$ cat src/rtl/ss_conv_if.sv
// Host/sequencer <-> conversion controller <-> ramp/edge-sampler signal bundle.
interface ss_conv_if #(
  parameter int CNT_W = 10
) ();
  logic             start;
  logic             abort;
  logic             cmp_edge;
  logic             ramp_rst;
  logic             ramp_en;
  logic             sampler_rst;
  logic             busy;
  logic [CNT_W-1:0] result;
  logic             overflow;
  logic             result_valid;
  logic             result_ready;

  // Host / test sequencer side: requests conversions and consumes results.
  modport master (
    output start, abort, cmp_edge, result_ready,
    input  ramp_rst, ramp_en, sampler_rst, busy, result, overflow, result_valid
  );

  // Controller side.
  modport slave (
    input  start, abort, cmp_edge, result_ready,
    output ramp_rst, ramp_en, sampler_rst, busy, result, overflow, result_valid
  );
endinterface

$ cat src/rtl/ss_conv_ctrl.sv
// Single-slope ADC conversion sequencer: discharge/settle, ramp with cycle
// counter, latch count on first comparator edge, hand result off via
// valid/ready.
module ss_conv_ctrl #(
  parameter int CNT_W         = 10,
  parameter int SETTLE_CYCLES = 4
) (
  input  logic     clk,
  input  logic     rst_n,
  ss_conv_if.slave bus
);

  localparam logic [1:0] IDLE   = 2'd0;
  localparam logic [1:0] SETTLE = 2'd1;
  localparam logic [1:0] RAMP   = 2'd2;
  localparam logic [1:0] HOLD   = 2'd3;

  // Last settle-counter value before the ramp is released.
  localparam logic [7:0] SETTLE_LAST = 8'(SETTLE_CYCLES - 1);

  logic [1:0]       state;
  logic [7:0]       settle_cnt;
  logic [CNT_W-1:0] cnt;
  logic [CNT_W-1:0] result_q;
  logic             overflow_q;
  logic             valid_q;

  // Counter has reached full scale; it must not advance past this value.
  function automatic logic is_saturated(input logic [CNT_W-1:0] v);
    return v == {CNT_W{1'b1}};
  endfunction

  // Sequencer state, counters and result registers.
  always_ff @(posedge clk) begin
    if (!rst_n) begin
      state      <= IDLE;
      settle_cnt <= 8'd0;
      cnt        <= '0;
      result_q   <= '0;
      overflow_q <= 1'b0;
      valid_q    <= 1'b0;
    end else begin
      case (state)
        IDLE: begin
          if (bus.start && !bus.abort) begin
            state      <= SETTLE;
            settle_cnt <= 8'd0;
          end
        end

        SETTLE: begin
          if (bus.abort) begin
            state <= IDLE;
          end else if (settle_cnt == SETTLE_LAST) begin
            state <= RAMP;
            cnt   <= '0;
          end else begin
            settle_cnt <= settle_cnt + 8'd1;
          end
        end

        RAMP: begin
          if (bus.abort) begin
            state <= IDLE;
          end else if (bus.cmp_edge) begin
            // An edge in the saturation cycle still counts as a real trip.
            result_q   <= cnt;
            overflow_q <= 1'b0;
            valid_q    <= 1'b1;
            state      <= HOLD;
          end else if (is_saturated(cnt)) begin
            result_q   <= cnt;
            overflow_q <= 1'b1;
            valid_q    <= 1'b1;
            state      <= HOLD;
          end else begin
            cnt <= cnt + 1'b1;
          end
        end

        HOLD: begin
          if (bus.abort) begin
            valid_q <= 1'b0;
            state   <= IDLE;
          end else if (bus.result_ready) begin
            valid_q <= 1'b0;
            if (bus.start) begin
              state      <= SETTLE;
              settle_cnt <= 8'd0;
            end else begin
              state <= IDLE;
            end
          end
        end

        default: state <= IDLE;
      endcase
    end
  end

  // Analog control and status are pure state decode.
  assign bus.ramp_en      = (state == RAMP);
  assign bus.ramp_rst     = (state != RAMP);
  assign bus.sampler_rst  = (state != RAMP);
  assign bus.busy         = (state == SETTLE) || (state == RAMP);
  assign bus.result       = result_q;
  assign bus.overflow     = overflow_q;
  assign bus.result_valid = valid_q;

endmodule
$ cat src/flat_wrapper.sv
// flat-port wrapper written by rule: the top's interface ports become plain ports
module ss_conv_ctrl_flat 
#(
  parameter int CNT_W         = 10,
  parameter int SETTLE_CYCLES = 4
)
  (clk, rst_n, bus_start, bus_abort, bus_cmp_edge, bus_result_ready, bus_ramp_rst, bus_ramp_en, bus_sampler_rst, bus_busy, bus_result, bus_overflow, bus_result_valid);
  ss_conv_if #(.CNT_W(CNT_W)) bus_i ();
  input  logic clk;
  input  logic rst_n;
  input wire logic [$bits(bus_i.start)-1:0] bus_start;
  input wire logic [$bits(bus_i.abort)-1:0] bus_abort;
  input wire logic [$bits(bus_i.cmp_edge)-1:0] bus_cmp_edge;
  input wire logic [$bits(bus_i.result_ready)-1:0] bus_result_ready;
  output wire logic [$bits(bus_i.ramp_rst)-1:0] bus_ramp_rst;
  output wire logic [$bits(bus_i.ramp_en)-1:0] bus_ramp_en;
  output wire logic [$bits(bus_i.sampler_rst)-1:0] bus_sampler_rst;
  output wire logic [$bits(bus_i.busy)-1:0] bus_busy;
  output wire logic [$bits(bus_i.result)-1:0] bus_result;
  output wire logic [$bits(bus_i.overflow)-1:0] bus_overflow;
  output wire logic [$bits(bus_i.result_valid)-1:0] bus_result_valid;
  assign bus_i.start = bus_start;
  assign bus_i.abort = bus_abort;
  assign bus_i.cmp_edge = bus_cmp_edge;
  assign bus_i.result_ready = bus_result_ready;
  assign bus_ramp_rst = bus_i.ramp_rst;
  assign bus_ramp_en = bus_i.ramp_en;
  assign bus_sampler_rst = bus_i.sampler_rst;
  assign bus_busy = bus_i.busy;
  assign bus_result = bus_i.result;
  assign bus_overflow = bus_i.overflow;
  assign bus_result_valid = bus_i.result_valid;
  ss_conv_ctrl #(.CNT_W(CNT_W), .SETTLE_CYCLES(SETTLE_CYCLES)) u_core (.clk(clk), .rst_n(rst_n), .bus(bus_i));
endmodule
$ cat config.mk
export PLATFORM = asap7
export DESIGN_NAME = ss_conv_ctrl_flat
export DESIGN_NICKNAME = d
export VERILOG_FILES = /design/src/rtl/ss_conv_if.sv /design/src/rtl/ss_conv_ctrl.sv /design/src/flat_wrapper.sv
export SDC_FILE = /design/constraint.sdc
export NUM_CORES = 1
export LEC_CHECK = 0
export BUFFER_PORTS_ARGS = -buffer_cell BUFx2_ASAP7_75t_R
export CORE_ASPECT_RATIO = 1.25
export CORE_MARGIN = 1.5
export CORE_UTILIZATION = 55
export CORNER = TC
export DETAILED_ROUTE_END_ITERATION = 8
export GPL_TIMING_DRIVEN = 0
export HOLD_SLACK_MARGIN = 6.0
export PLACE_DENSITY_LB_ADDON = 0.08
export SETUP_SLACK_MARGIN = 20.0
export SLEW_MARGIN = 10
export SYNTH_ARGS = -nofsm -noshare
export SYNTH_HDL_FRONTEND = slang
export SYNTH_SLANG_ARGS = --single-unit
$ cat constraint.sdc
# times in ps, capacitances in fF
create_clock -name clk -period 457 [get_ports clk]
set_input_delay 91.4 -clock clk [delete_from_list [all_inputs] [get_ports clk]]
set_output_delay 91.4 -clock clk [all_outputs]
set_load 2 [all_outputs]
Yosys cells after proc, flatten, opt, wreduce, memory -nomap -nowiden
Index checks and enable logic that the tools add are counted.
{"block": "classes", "n_bitwise": 1, "eq_ne": 20, "reduce_logical": 13, "addsub": 2, "mux": 32}
{"cell": "$mux 10", "count": 7}
{"cell": "$mux 8", "count": 6}
{"cell": "$pmux 8 s3", "count": 1}
{"cell": "$pmux 10 s2", "count": 1}
{"cell": "$ne 2x2->1 const B", "count": 9}
{"cell": "$mux 2", "count": 8}
{"cell": "$add 10x1->10 const B", "count": 1}
{"cell": "$eq 10x10->1 const B", "count": 1}
{"cell": "$add 8x1->8 const B", "count": 1}
{"cell": "$eq 8x2->1 const B", "count": 1}
{"cell": "$pmux 2 s4", "count": 1}
{"cell": "$reduce_and 4->1", "count": 2}
{"cell": "$mux 1", "count": 7}
{"cell": "$reduce_and 7->1", "count": 1}
{"cell": "$ne 3x2->1 const B", "count": 2}
{"cell": "$reduce_and 6->1", "count": 1}
{"cell": "$reduce_bool 2->1", "count": 3}
{"cell": "$eq 2x2->1 const B", "count": 2}
{"cell": "$ne 2x1->1 const B", "count": 2}
{"cell": "$ne 4x3->1 const B", "count": 1}
{"cell": "$ne 3x3->1 const B", "count": 1}
{"cell": "$reduce_and 3->1", "count": 1}
{"cell": "$reduce_bool 3->1", "count": 1}
{"cell": "$eq 2x1->1 const B", "count": 1}
{"cell": "other kinds (6)", "count": 6}
{"block": "word_totals", "reg_bits": 32, "input_bits": 6, "out_inout_bits": 16, "wordCells": 74}

Depth between registers and ports, before layout
Gate-level depths: netlist (run 1).
{"block": "logic_depth", "ltp_word": 5, "depth_mapped": 8, "mapped_depth_nobuf": 6}

Worst setup path before layout (run 1)
OpenSTA, ideal clock, no wires.
{"block": "synth_timing", "path_kind": "input-to-reg", "from": "input port bus_abort", "to": "register u_core.cnt[9]", "setup_time_ps": 6.3, "cell_stages": 6, "t_arrival_ps": 290.1, "t_required_ps": 450.7, "path_buffers": 1, "path_slack_ps": 160.6, "cell_sequence": "BUFx3 INVx1 AND3x1 AOI221x1 AO21x1 AO32x1"}
{"block": "synth_between", "elab_chain_len": 2, "elab_cells_between_ends": 3, "classes_between": "eq/ne (2); reduce/logical (1)"}
{"element": "from (decl)", "line_no": "flat_wrapper.sv:12", "source": "input wire logic [$bits(bus_i.abort)-1:0] bus_abort;"}
{"element": "$ne 2x2->1 (no line)"}
{"element": "$reduce_and 6->1 (no line) *"}
{"element": "to (signal assigned)", "line_no": "ss_conv_ctrl.sv:77", "source": "cnt <= cnt + 1'b1;"}
{"element": "to (decl)", "line_no": "ss_conv_ctrl.sv:23", "source": "logic [CNT_W-1:0] cnt;"}
Every way passes the cells marked *; elsewhere a longest branch is shown, timed or not.
A chain may end at the register's enable or synchronous reset.

Worst setup path after layout (run 1)
{"block": "layout_timing", "from": "register u_core.state[1]", "to": "output port bus_busy"}
{"block": "layout_between", "elab_chain_len": 2, "elab_cells_between_ends": 3, "classes_between": "eq/ne (2); reduce/logical (1)"}
{"element": "from (decl)", "line_no": "ss_conv_ctrl.sv:21", "source": "logic [1:0] state;"}
{"element": "from (signal assigned)", "line_no": "ss_conv_ctrl.sv:36", "source": "state <= IDLE;"}
{"element": "from (signal assigned)", "line_no": "ss_conv_ctrl.sv:46", "source": "state <= SETTLE;"}
{"element": "from (signal assigned)", "line_no": "ss_conv_ctrl.sv:53", "source": "state <= IDLE;"}
{"element": "$eq 2x1->1 or $eq 2x2->1 (tied branches)", "line_no": "ss_conv_ctrl.sv:105", "source": "assign bus.busy = (state == SETTLE) || (state == RAMP);"}
{"element": "$logic_or 1x1->1 *", "line_no": "ss_conv_ctrl.sv:105"}
{"element": "to (decl)", "line_no": "flat_wrapper.sv:18", "source": "output wire logic [$bits(bus_i.busy)-1:0] bus_busy;"}
Marks and branches as above.

==> flow_summary_export.csv, run 1 <==
group,metric,value,unit
setup_path,startpoint_type,"flop",
logic_synthesis,syn_nets,210,
power_and_ir_drop,ir_worst_vdd,0.00109,V
setup_path,cpPeakStageDelay,59,ps
placed_design,gp_congestion,0.517,
global_route,grt_max_degree,11,
setup_path,crit_fanout,9,
timing,rsz0062_at_grt,"false",
power_and_ir_drop,pwr-share-clk,29.8,%
logic_synthesis,synth_area_leaders,"DFFHQNx1, OA211x2, INVx1",
cells_and_area,nFillCells,256,
power_and_ir_drop,power.net_switching,0.0000500,W
placed_design,dpl_cell_area,28.4,µm²
hold_path,hp-start,"u_core.bus.result_valid",
route,drt-pass1-iter-count,2,
logic_synthesis,syn_inst,204,
timing,fin_skew,4.55,ps
cells_and_area,final_cell_area,29.1,µm²
placed_design,portBuffers,20,
timing,setup_ws,124,ps
global_route,grt_pass1_wl,793,µm
clocking,cts_setup_buffers,0,
setup_path,rr_endpoint,"u_core.cnt[9]",
setup_path,path_class,"flop to primary output",
global_route,globalRouteOverflowTotal,0,
timing,final_max_slew_viol_count,0,
route,wl_per_cell,1.56,µm
floorplan,die_area,96.1,µm²
logic_synthesis,syn_avg_cell_area,0.124,µm²
clocking,hold_buffers,0,
setup_path,cp-end-kind,"primary output",
timing,hold_violations,0,
cells_and_area,synthToLayoutAreaGrowth,14.8,%
floorplan,rows,27,
logic_synthesis,async_reset_ff_share,0,%
status,status,"complete, no violations",
job,cap_violations,0,
setup_path,cp_top_family,"buffers and inverters",
global_route,grt_pass1_vias,1857,
global_route,grt_util_all_layers,6.15,%
placed_design,pre_cts_ws,135,ps
power_and_ir_drop,power_density,6020,mW/mm²
power_and_ir_drop,p_seq_share,51.1,%
logic_synthesis,yosys.area.top_type,"DFFHQNx1",
clocking,clockBufferDepth,2,
logic_synthesis,yosysUniqueCellTypes,28,
cells_and_area,nets,237,
timing,fmax,3000,MHz
power_and_ir_drop,leakage,27.0,nW
timing,relSlewSlack,67.0,%
floorplan,ioPinCount,22,
timing,setup_viol,0,
power_and_ir_drop,p_int,0.000125,W
cells_and_area,fin_util,66.0,%
timing,tightest_slew,105,ps
hold_path,min_path_type,"flop to flop",
setup_path,cp-startpoint,"u_core.state[1]",
clocking,cts_tree,"built",
route,ant_nets,0,
cells_and_area,final_common_cell,"DFFHQNx1",
setup_path,ff2ff_path_depth,5,
logic_synthesis,synth-seq-cells,32,
route,wirelength,446,µm
logic_synthesis,syn_area,25.4,µm²
setup_path,reg2reg_slack,146,ps
cells_and_area,final_cells,286,
route,via_per_inst,6.54,
setup_path,worst-path-stages,6,
placed_design,dpl.hpwl,346,µm
logic_synthesis,yosys.area.top_type_share,36.8,%
setup_path,setup.worst_path.end,"bus_busy",
clocking,h-tree-depth,2,
logic_synthesis,yosysWarningCount,1,
power_and_ir_drop,combPwrFrac,19.1,%
setup_path,worst-path-buf-inv,4,
clocking,cts.sinks,32,
cells_and_area,layout_common_cells,"DFFHQNx1, INVx1, BUFx2",
clocking,cts_buffers,5,
clocking,cts_resized,0,
floorplan,start_util,57.5,%
floorplan,die_w,9.07,µm
floorplan,fp.coreArea,44.1,µm²
placed_design,placed_cells_incl_taps,278,
route,vias,1871,
cells_and_area,layout-drive-gt1-share,34.1,%
setup_path,crit_chain,"BUFx6f -> INVx3 -> NAND2x1 -> INVx1 -> OR2x2 -> BUFx2",
clocking,insertion_delay,51,ps
setup_path,reg2reg_from,"u_core.cnt[6]",
setup_path,crit_path_top_delay_cell,"DFFHQNx1",
logic_synthesis,ys.flop_type,"DFFHQNx1",
power_and_ir_drop,sw_frac_of_total,28.5,%
floorplan,dieHeight,10.6,µm
timing,period_needed,333,ps
route,drc,0,
setup_path,worstPathArrival,241,ps
setup_path,required,366,ps
route,drt_iter0_markers,34,
cells_and_area,n_antenna_cell,0,
clocking,cts.clk_slew.worst_paths,31,ps
timing,fin_crit_sh,72.8,%
clocking,cts_root_buf,"BUFx2",
timing,fin_setup_tns,0,ps
logic_synthesis,ys_seq_area_share,36.8,%
==> logic make-up (layout without fill, tap and decap cells) <==
kind of cell,count (synthesis),count (layout),share of synthesized area [%]
compound gates,61,61,28.7
flops,32,32,36.8
simple gates,67,67,24.3
buf+inv,44,72,10.2
==> how the worst min path moves through the flow <==
stage	to	slack, ps	depth (start not counted)
6_report	u_core.bus.result_valid	58	1
5_1_grt	u_core.bus.result_valid	62	1
4_1_cts	u_core.bus.result_valid	59	1
3_5_place_dp	u_core.bus.result_valid	59	1
3_3_place_gp	u_core.bus.result_valid	59	1
2_1_floorplan	u_core.bus.result_valid	56	1
==> final cells by class <==
cell class / instances / area, µm² / area share (%)
Multi-Input combinational cell: 128 / 13.4 / 46.2
Buffer: 12 / 1.15 / 3.96
Clock buffer: 7 / 0.642 / 2.20
Timing Repair Buffer: 20 / 1.46 / 5.01
Sequential cell: 32 / 9.33 / 32.1
Inverter: 32 / 1.43 / 4.91
Clock inverter: 1 / 0.0729 / 0.251
Tap cell: 54 / 1.57 / 5.41
==> worst reg2reg max path: cells and delay by family (launching register included) <==
kind	cells	stage delay, ps
AOI/OAI and AO/OA	4	155
DFF	1	74
and+or+nand+nor	1	68
==> registers in the layout, summed over array words and instances, names as in the netlist <==
signal	cells
u_core.cnt	10
u_core.bus.result_valid	1
u_core.bus.overflow	1
u_core.state	2
u_core.settle_cnt	8
u_core.bus.result	10
==> synthesized netlist by cell type (2+ instances only) <==
master,count
AND2x2,3
AND3x1,8
AND4x1,4
AO21x1,8
AO221x1,3
AO32x1,3
AOI211x1,3
AOI21x1,4
AOI221x1,2
BUFx2,5
BUFx3,4
BUFx6f,3
DFFHQNx1,32
INVx1,31
NAND2x1,15
NOR2x1,7
OA211x2,17
OA21x2,10
OAI21x1,10
OR2x2,6
OR3x1,14
OR4x1,5
OR5x1,2
==> power by group through the flow <==
stage | registers (W) | clock network, W | logic [W]
4_1_cts | 0.0000896 | 0.0000530 | 0.0000334
5_1_grt | 0.0000898 | 0.0000552 | 0.0000350
2_1_floorplan | 0.0000930 | 0 | 0.0000278
6_report | 0.0000896 | 0.0000522 | 0.0000335
3_5_place_dp | 0.0000934 | 0 | 0.0000333
3_3_place_gp | 0.0000932 | 0 | 0.0000328
==> stage by stage <==
stage,power (W),hold slack [ps]
2_1_floorplan,0.000121,56.4
3_3_place_gp,0.000126,58.7
3_5_place_dp,0.000127,58.7
4_1_cts,0.000176,58.7
5_1_grt,0.000180,61.7
6_report,0.000175,57.6
==> layer usage <==
layer / wire length, µm / share of wire (%) / up-vias / GRT usage (%)
M7: 0 / 0 / - / 0
M6: 0 / 0 / 0 / 0
M5: 14 / 3.1 / 0 / 2.02
M4: 36 / 8.1 / 14 / 2.15
M3: 233 / 52 / 88 / 12.9
M2: 161 / 36 / 999 / 12.6
M1: - / - / 770 / -
Power figures use the tool's default switching activity.
==> run 2, diff against run 1 <==
- clock period: 457 -> 320 ps (I/O delays scaled with it)
==> run 2 against run 1 <==
  * Clock skew grew 0.33 ps
  * Design area up 6.3%
  * Non-clock buffer count up 19
  * First-iteration DRC count up 8.8%
  * Clock power up 43%
  * Setup slack got worse by 97 ps
  * Utilization up 4.2 points
  * Largest cell class unchanged
  * Largest power group unchanged
==> flow_summary_export.csv, run 2 (synthesis gave the netlist of run 1 again) <==
group,metric,value,unit
status,status,"complete, no violations",
route,wl_per_cell,1.54,µm
cells_and_area,n_antenna_cell,0,
clocking,cts_tree,"built",
cells_and_area,nets,256,
global_route,grt_util_all_layers,6.33,%
setup_path,ff2ff_path_depth,7,
timing,rsz0062_at_grt,"false",
global_route,grt_pass1_vias,1908,
route,via_per_inst,6.41,
power_and_ir_drop,power_density,8270,mW/mm²
setup_path,crit_chain,"OR5x1 -> OA31x2 -> BUFx3 -> AOI221x1 -> BUFx6f -> AO21x1 -> AO32x1",
timing,fin_setup_tns,0,ps
power_and_ir_drop,p_int,0.000183,W
timing,relSlewSlack,79.7,%
setup_path,rr_endpoint,"u_core.cnt[9]",
clocking,insertion_delay,50,ps
cells_and_area,fin_util,70.2,%
placed_design,dpl.hpwl,346,µm
cells_and_area,layout_common_cells,"DFFHQNx1, BUFx2, INVx1",
cells_and_area,synthToLayoutAreaGrowth,22.0,%
power_and_ir_drop,power.net_switching,0.0000731,W
clocking,cts.clk_slew.worst_paths,33,ps
power_and_ir_drop,ir_worst_vdd,0.00238,V
floorplan,fp.coreArea,44.1,µm²
hold_path,min_path_type,"input port to flop",
job,cap_violations,0,
placed_design,portBuffers,20,
clocking,clockBufferDepth,2,
setup_path,reg2reg_slack,27,ps
floorplan,dieHeight,10.6,µm
route,drt_iter0_markers,37,
clocking,cts_root_buf,"BUFx2",
setup_path,crit_fanout,8,
power_and_ir_drop,combPwrFrac,21.4,%
floorplan,die_area,96.1,µm²
floorplan,rows,27,
route,vias,1954,
global_route,grt_max_degree,11,
route,drc,0,
floorplan,die_w,9.07,µm
route,wirelength,471,µm
cells_and_area,nFillCells,248,
setup_path,cp_top_family,"compound AO/OA/AOI/OAI gates",
floorplan,start_util,57.5,%
setup_path,reg2reg_from,"u_core.cnt[4]",
setup_path,setup.worst_path.end,"u_core.cnt[9]",
setup_path,required,358,ps
timing,setup_viol,0,
clocking,hold_buffers,0,
route,ant_nets,0,
timing,fmax,3410,MHz
floorplan,ioPinCount,22,
cells_and_area,layout-drive-gt1-share,40.6,%
timing,fin_crit_sh,91.6,%
timing,tightest_slew,65.1,ps
setup_path,worst-path-buf-inv,2,
power_and_ir_drop,leakage,30.8,nW
setup_path,worst-path-stages,7,
setup_path,crit_path_top_delay_cell,"DFFHQNx1",
clocking,h-tree-depth,2,
global_route,globalRouteOverflowTotal,0,
power_and_ir_drop,p_seq_share,49.4,%
placed_design,gp_congestion,0.517,
global_route,grt_pass1_wl,816,µm
power_and_ir_drop,sw_frac_of_total,28.6,%
timing,period_needed,293,ps
setup_path,path_class,"flop to flop",
route,drt-pass1-iter-count,2,
setup_path,startpoint_type,"flop",
setup_path,cpPeakStageDelay,69,ps
setup_path,worstPathArrival,331,ps
timing,fin_skew,4.88,ps
setup_path,cp-startpoint,"u_core.cnt[4]",
setup_path,cp-end-kind,"flop",
timing,hold_violations,0,
timing,final_max_slew_viol_count,0,
power_and_ir_drop,pwr-share-clk,29.2,%
clocking,cts_buffers,5,
cells_and_area,final_common_cell,"DFFHQNx1",
clocking,cts.sinks,32,
-- run 2: routing by layer --
metal  track usage [%]  vias up  wire, µm  part of all wire (%)
M1                   -      808         -                     -
M2                12.9     1040       171                    36
M3                13.4       91       247                    52
M4                2.15       15        38                   8.1
M5                2.07        0        13                   2.8
M6                   0        0         0                     0
M7                   0        -         0                     0
-- run 2: power groups by stage --
stage / clock network (W) / logic (W) / registers (W)
6_report: 0.0000747 / 0.0000549 / 0.000126
5_1_grt: 0.0000786 / 0.0000575 / 0.000127
4_1_cts: 0.0000758 / 0.0000531 / 0.000126
3_5_place_dp: 0 / 0.0000476 / 0.000133
3_3_place_gp: 0 / 0.0000468 / 0.000133
2_1_floorplan: 0 / 0.0000397 / 0.000133
-- run 2: tightest hold or removal path: stages --
cell     delay, ps
BUFx2           15
AO221x1         25
INVx1            7
-- run 2: worst min-delay path by stage --
stage                       startpoint                 endpoint  cells after the start
6_report                  bus_cmp_edge      u_core.bus.overflow                      3
5_1_grt                   bus_cmp_edge      u_core.bus.overflow                      3
4_1_cts                   bus_cmp_edge      u_core.bus.overflow                      3
3_5_place_dp   u_core.bus.result_valid  u_core.bus.result_valid                      1
3_3_place_gp   u_core.bus.result_valid  u_core.bus.result_valid                      1
2_1_floorplan  u_core.bus.result_valid  u_core.bus.result_valid                      1
-- run 2: final cells by class --
| cell class | instances | area [µm²] | area share [%] |
|---|---|---|---|
| repair buffers | 39 | 3.18 | 10.3 |
| plain buffers | 12 | 1.17 | 3.77 |
| inverters | 32 | 1.46 | 4.71 |
| clock buffers | 7 | 0.642 | 2.07 |
| clock inverters | 1 | 0.0729 | 0.236 |
| well taps | 54 | 1.57 | 5.09 |
| flip-flops and latches | 32 | 9.35 | 30.2 |
| multi-input cells | 128 | 13.5 | 43.6 |
-- run 2: stage by stage --
stage | std cells | setup slack [ps] | hold WS, ps | power (W) | cell area (µm²)
after floorplan | 204 | 31.0 | 56.4 | 0.000172 | 25.4
after global placement | 278 | 14.8 | 58.7 | 0.000180 | 28.4
after detailed placement | 278 | 11.6 | 58.7 | 0.000181 | 28.4
after CTS | 291 | 20.3 | 40.5 | 0.000255 | 29.7
after global routing | 305 | 20.8 | 41.0 | 0.000263 | 30.9
final | 305 | 26.9 | 42.1 | 0.000256 | 30.9
-- run 2: timing repair --
action                                  4_1_cts  5_1_grt
setup buffers                                 5       14
gates resized for setup                       4        1
pin swaps                                     1        3
endpoints found under the setup margin       16       12
==> run 3, diff against run 2 <==
- CELL_PAD_IN_SITES_DETAIL_PLACEMENT: default -> 0
- CELL_PAD_IN_SITES_GLOBAL_PLACEMENT: default -> 1
- CORE_UTILIZATION: 55 -> 30
==> run 3 against run 2 <==
  * Routed wire length up 11%
  * Sequential cell count unchanged
  * Non-clock buffer count down 6
  * Largest cell class unchanged
==> flow_summary_export.csv, run 3 (synthesis gave the netlist of run 1 again) <==
group,metric,value,unit
global_route,grt_util_all_layers,4.41,%
clocking,hold_buffers,0,
clocking,cts.clk_slew.worst_paths,31,ps
cells_and_area,layout-drive-gt1-share,39.2,%
floorplan,dieHeight,13.3,µm
clocking,insertion_delay,53,ps
power_and_ir_drop,ir_worst_vdd,0.00150,V
floorplan,ioPinCount,22,
timing,rsz0062_at_grt,"true",
power_and_ir_drop,leakage,29.8,nW
timing,fin_setup_tns,0,ps
clocking,cts.sinks,32,
setup_path,startpoint_type,"flop",
global_route,grt_pass1_wl,847,µm
route,wirelength,522,µm
timing,fmax,3460,MHz
floorplan,start_util,30.9,%
power_and_ir_drop,p_total,0.000258,W
route,m3WireLength,282,µm
cells_and_area,n_antenna_cell,0,
route,route.m4.wl,29,µm
clocking,cts_buffers,5,
route,vias,1882,
clocking,cts_tree,"built",
setup_path,required,256,ps
route,via_per_inst,5.90,
timing,setup_ws,31.1,ps
cells_and_area,nets,250,
setup_path,cp-end-kind,"primary output",
cells_and_area,layout_common_cells,"DFFHQNx1, BUFx2, INVx1",
placed_design,gp_congestion,0.511,
timing,setup_viol,0,
cells_and_area,synthToLayoutAreaGrowth,22.6,%
floorplan,die_w,11.2,µm
power_and_ir_drop,power_density,8300,mW/mm²
setup_path,crit_path_top_delay_cell,"DFFHQNx1",
clocking,cts_root_buf,"BUFx2",
floorplan,fp.coreArea,82.0,µm²
floorplan,die_area,149,µm²
route,drt_iter0_markers,46,
job,cap_violations,0,
hold_path,min_path_type,"input port to flop",
status,status,"complete, no violations",
timing,fin_crit_sh,90.3,%
setup_path,cp_top_family,"buffers and inverters",
cells_and_area,final_common_cell,"DFFHQNx1",
placed_design,portBuffers,20,
route,wl_per_cell,1.64,µm
timing,hold_violations,0,
global_route,globalRouteOverflowTotal,0,
setup_path,worst-path-buf-inv,3,
cells_and_area,nFillCells,453,
clocking,h-tree-depth,2,
floorplan,rows,37,
clocking,clockBufferDepth,2,
setup_path,path_class,"flop to primary output",
placed_design,dpl_cell_area,29.0,µm²
placed_design,pre_cts_ws,5.62,ps
placed_design,dpl.hpwl,394,µm
global_route,grt_max_degree,11,
route,drc,0,
timing,period_needed,289,ps
timing,tightest_slew,67.2,ps
setup_path,crit_chain,"BUFx4f -> INVx2 -> AND2x2 -> OR2x2 -> BUFx2",
setup_path,crit_fanout,10,
timing,final_max_slew_viol_count,0,
timing,fin_skew,5.26,ps
global_route,grt_pass1_vias,1816,
cells_and_area,final_cell_area,31.1,µm²
route,ant_nets,0,
route,drt-pass1-iter-count,4,
route,wl_m2,194,µm
timing,relSlewSlack,79.0,%
setup_path,worstPathArrival,225,ps
setup_path,cpPeakStageDelay,57,ps
-- run 3: layout make-up --
type	count	area [µm²]	area share, %
repair buffers	33	2.71	8.72
flip-flops and latches	32	9.35	30.1
well taps	74	2.16	6.94
plain buffers	12	1.20	3.85
inverters	32	1.46	4.69
clock buffers	7	0.642	2.06
clock inverters	1	0.0729	0.235
multi-input cells	128	13.5	43.4
-- run 3: worst register-to-register path, delay by kind of cell (launching register included) --
family          cells  stage delay, ps
simple gates        4             115
flops               1              75
buf+inv             2              55
compound gates      1              35
-- run 3: metrics by stage --
step / util (%) / cells / hold slack, ps
floorplan: - / 204 / 56.4
global placement: 35.3 / 298 / 59.0
detailed placement: 35.3 / 298 / 59.3
CTS: 36.9 / 311 / 39.1
global route: 37.9 / 319 / 38.9
finish: 37.9 / 319 / 40.5
-- run 3: path summary, 6_finish.rpt --
check                           slack [ps]  cells after the start                    start                 endpoint
worst max-delay path                    31                      5          u_core.state[0]                 bus_busy
worst min-delay path                    41                      3             bus_cmp_edge      u_core.bus.overflow
worst max register to register          33                      7     u_core.settle_cnt[4]     u_core.settle_cnt[7]
worst min register to register          58                      1  u_core.bus.result_valid  u_core.bus.result_valid
-- run 3: metal layers --
| layer | GRT usage (%) | vias to the layer above | share of wire, % |
|---|---|---|---|
| M7 | 0 | - | 0 |
| M6 | 0 | 0 | 0 |
| M5 | 1.49 | 0 | 3.1 |
| M4 | 1.44 | 19 | 5.6 |
| M3 | 9.86 | 62 | 54 |
| M2 | 8.44 | 1005 | 37 |
| M1 | - | 796 | - |
-- run 3: report_power, final --
part           leakage, nW  switching [W]  internal, W
registers             7.08     0.00000223     0.000124
clock network        0.793      0.0000427    0.0000333
logic                 21.9      0.0000298    0.0000257
-- run 3: what timing repair did --
item	in CTS	in global routing
pin swaps	1	4
setup buffers	5	8
setup endpoints to repair	18	15
gates resized for setup	4	2
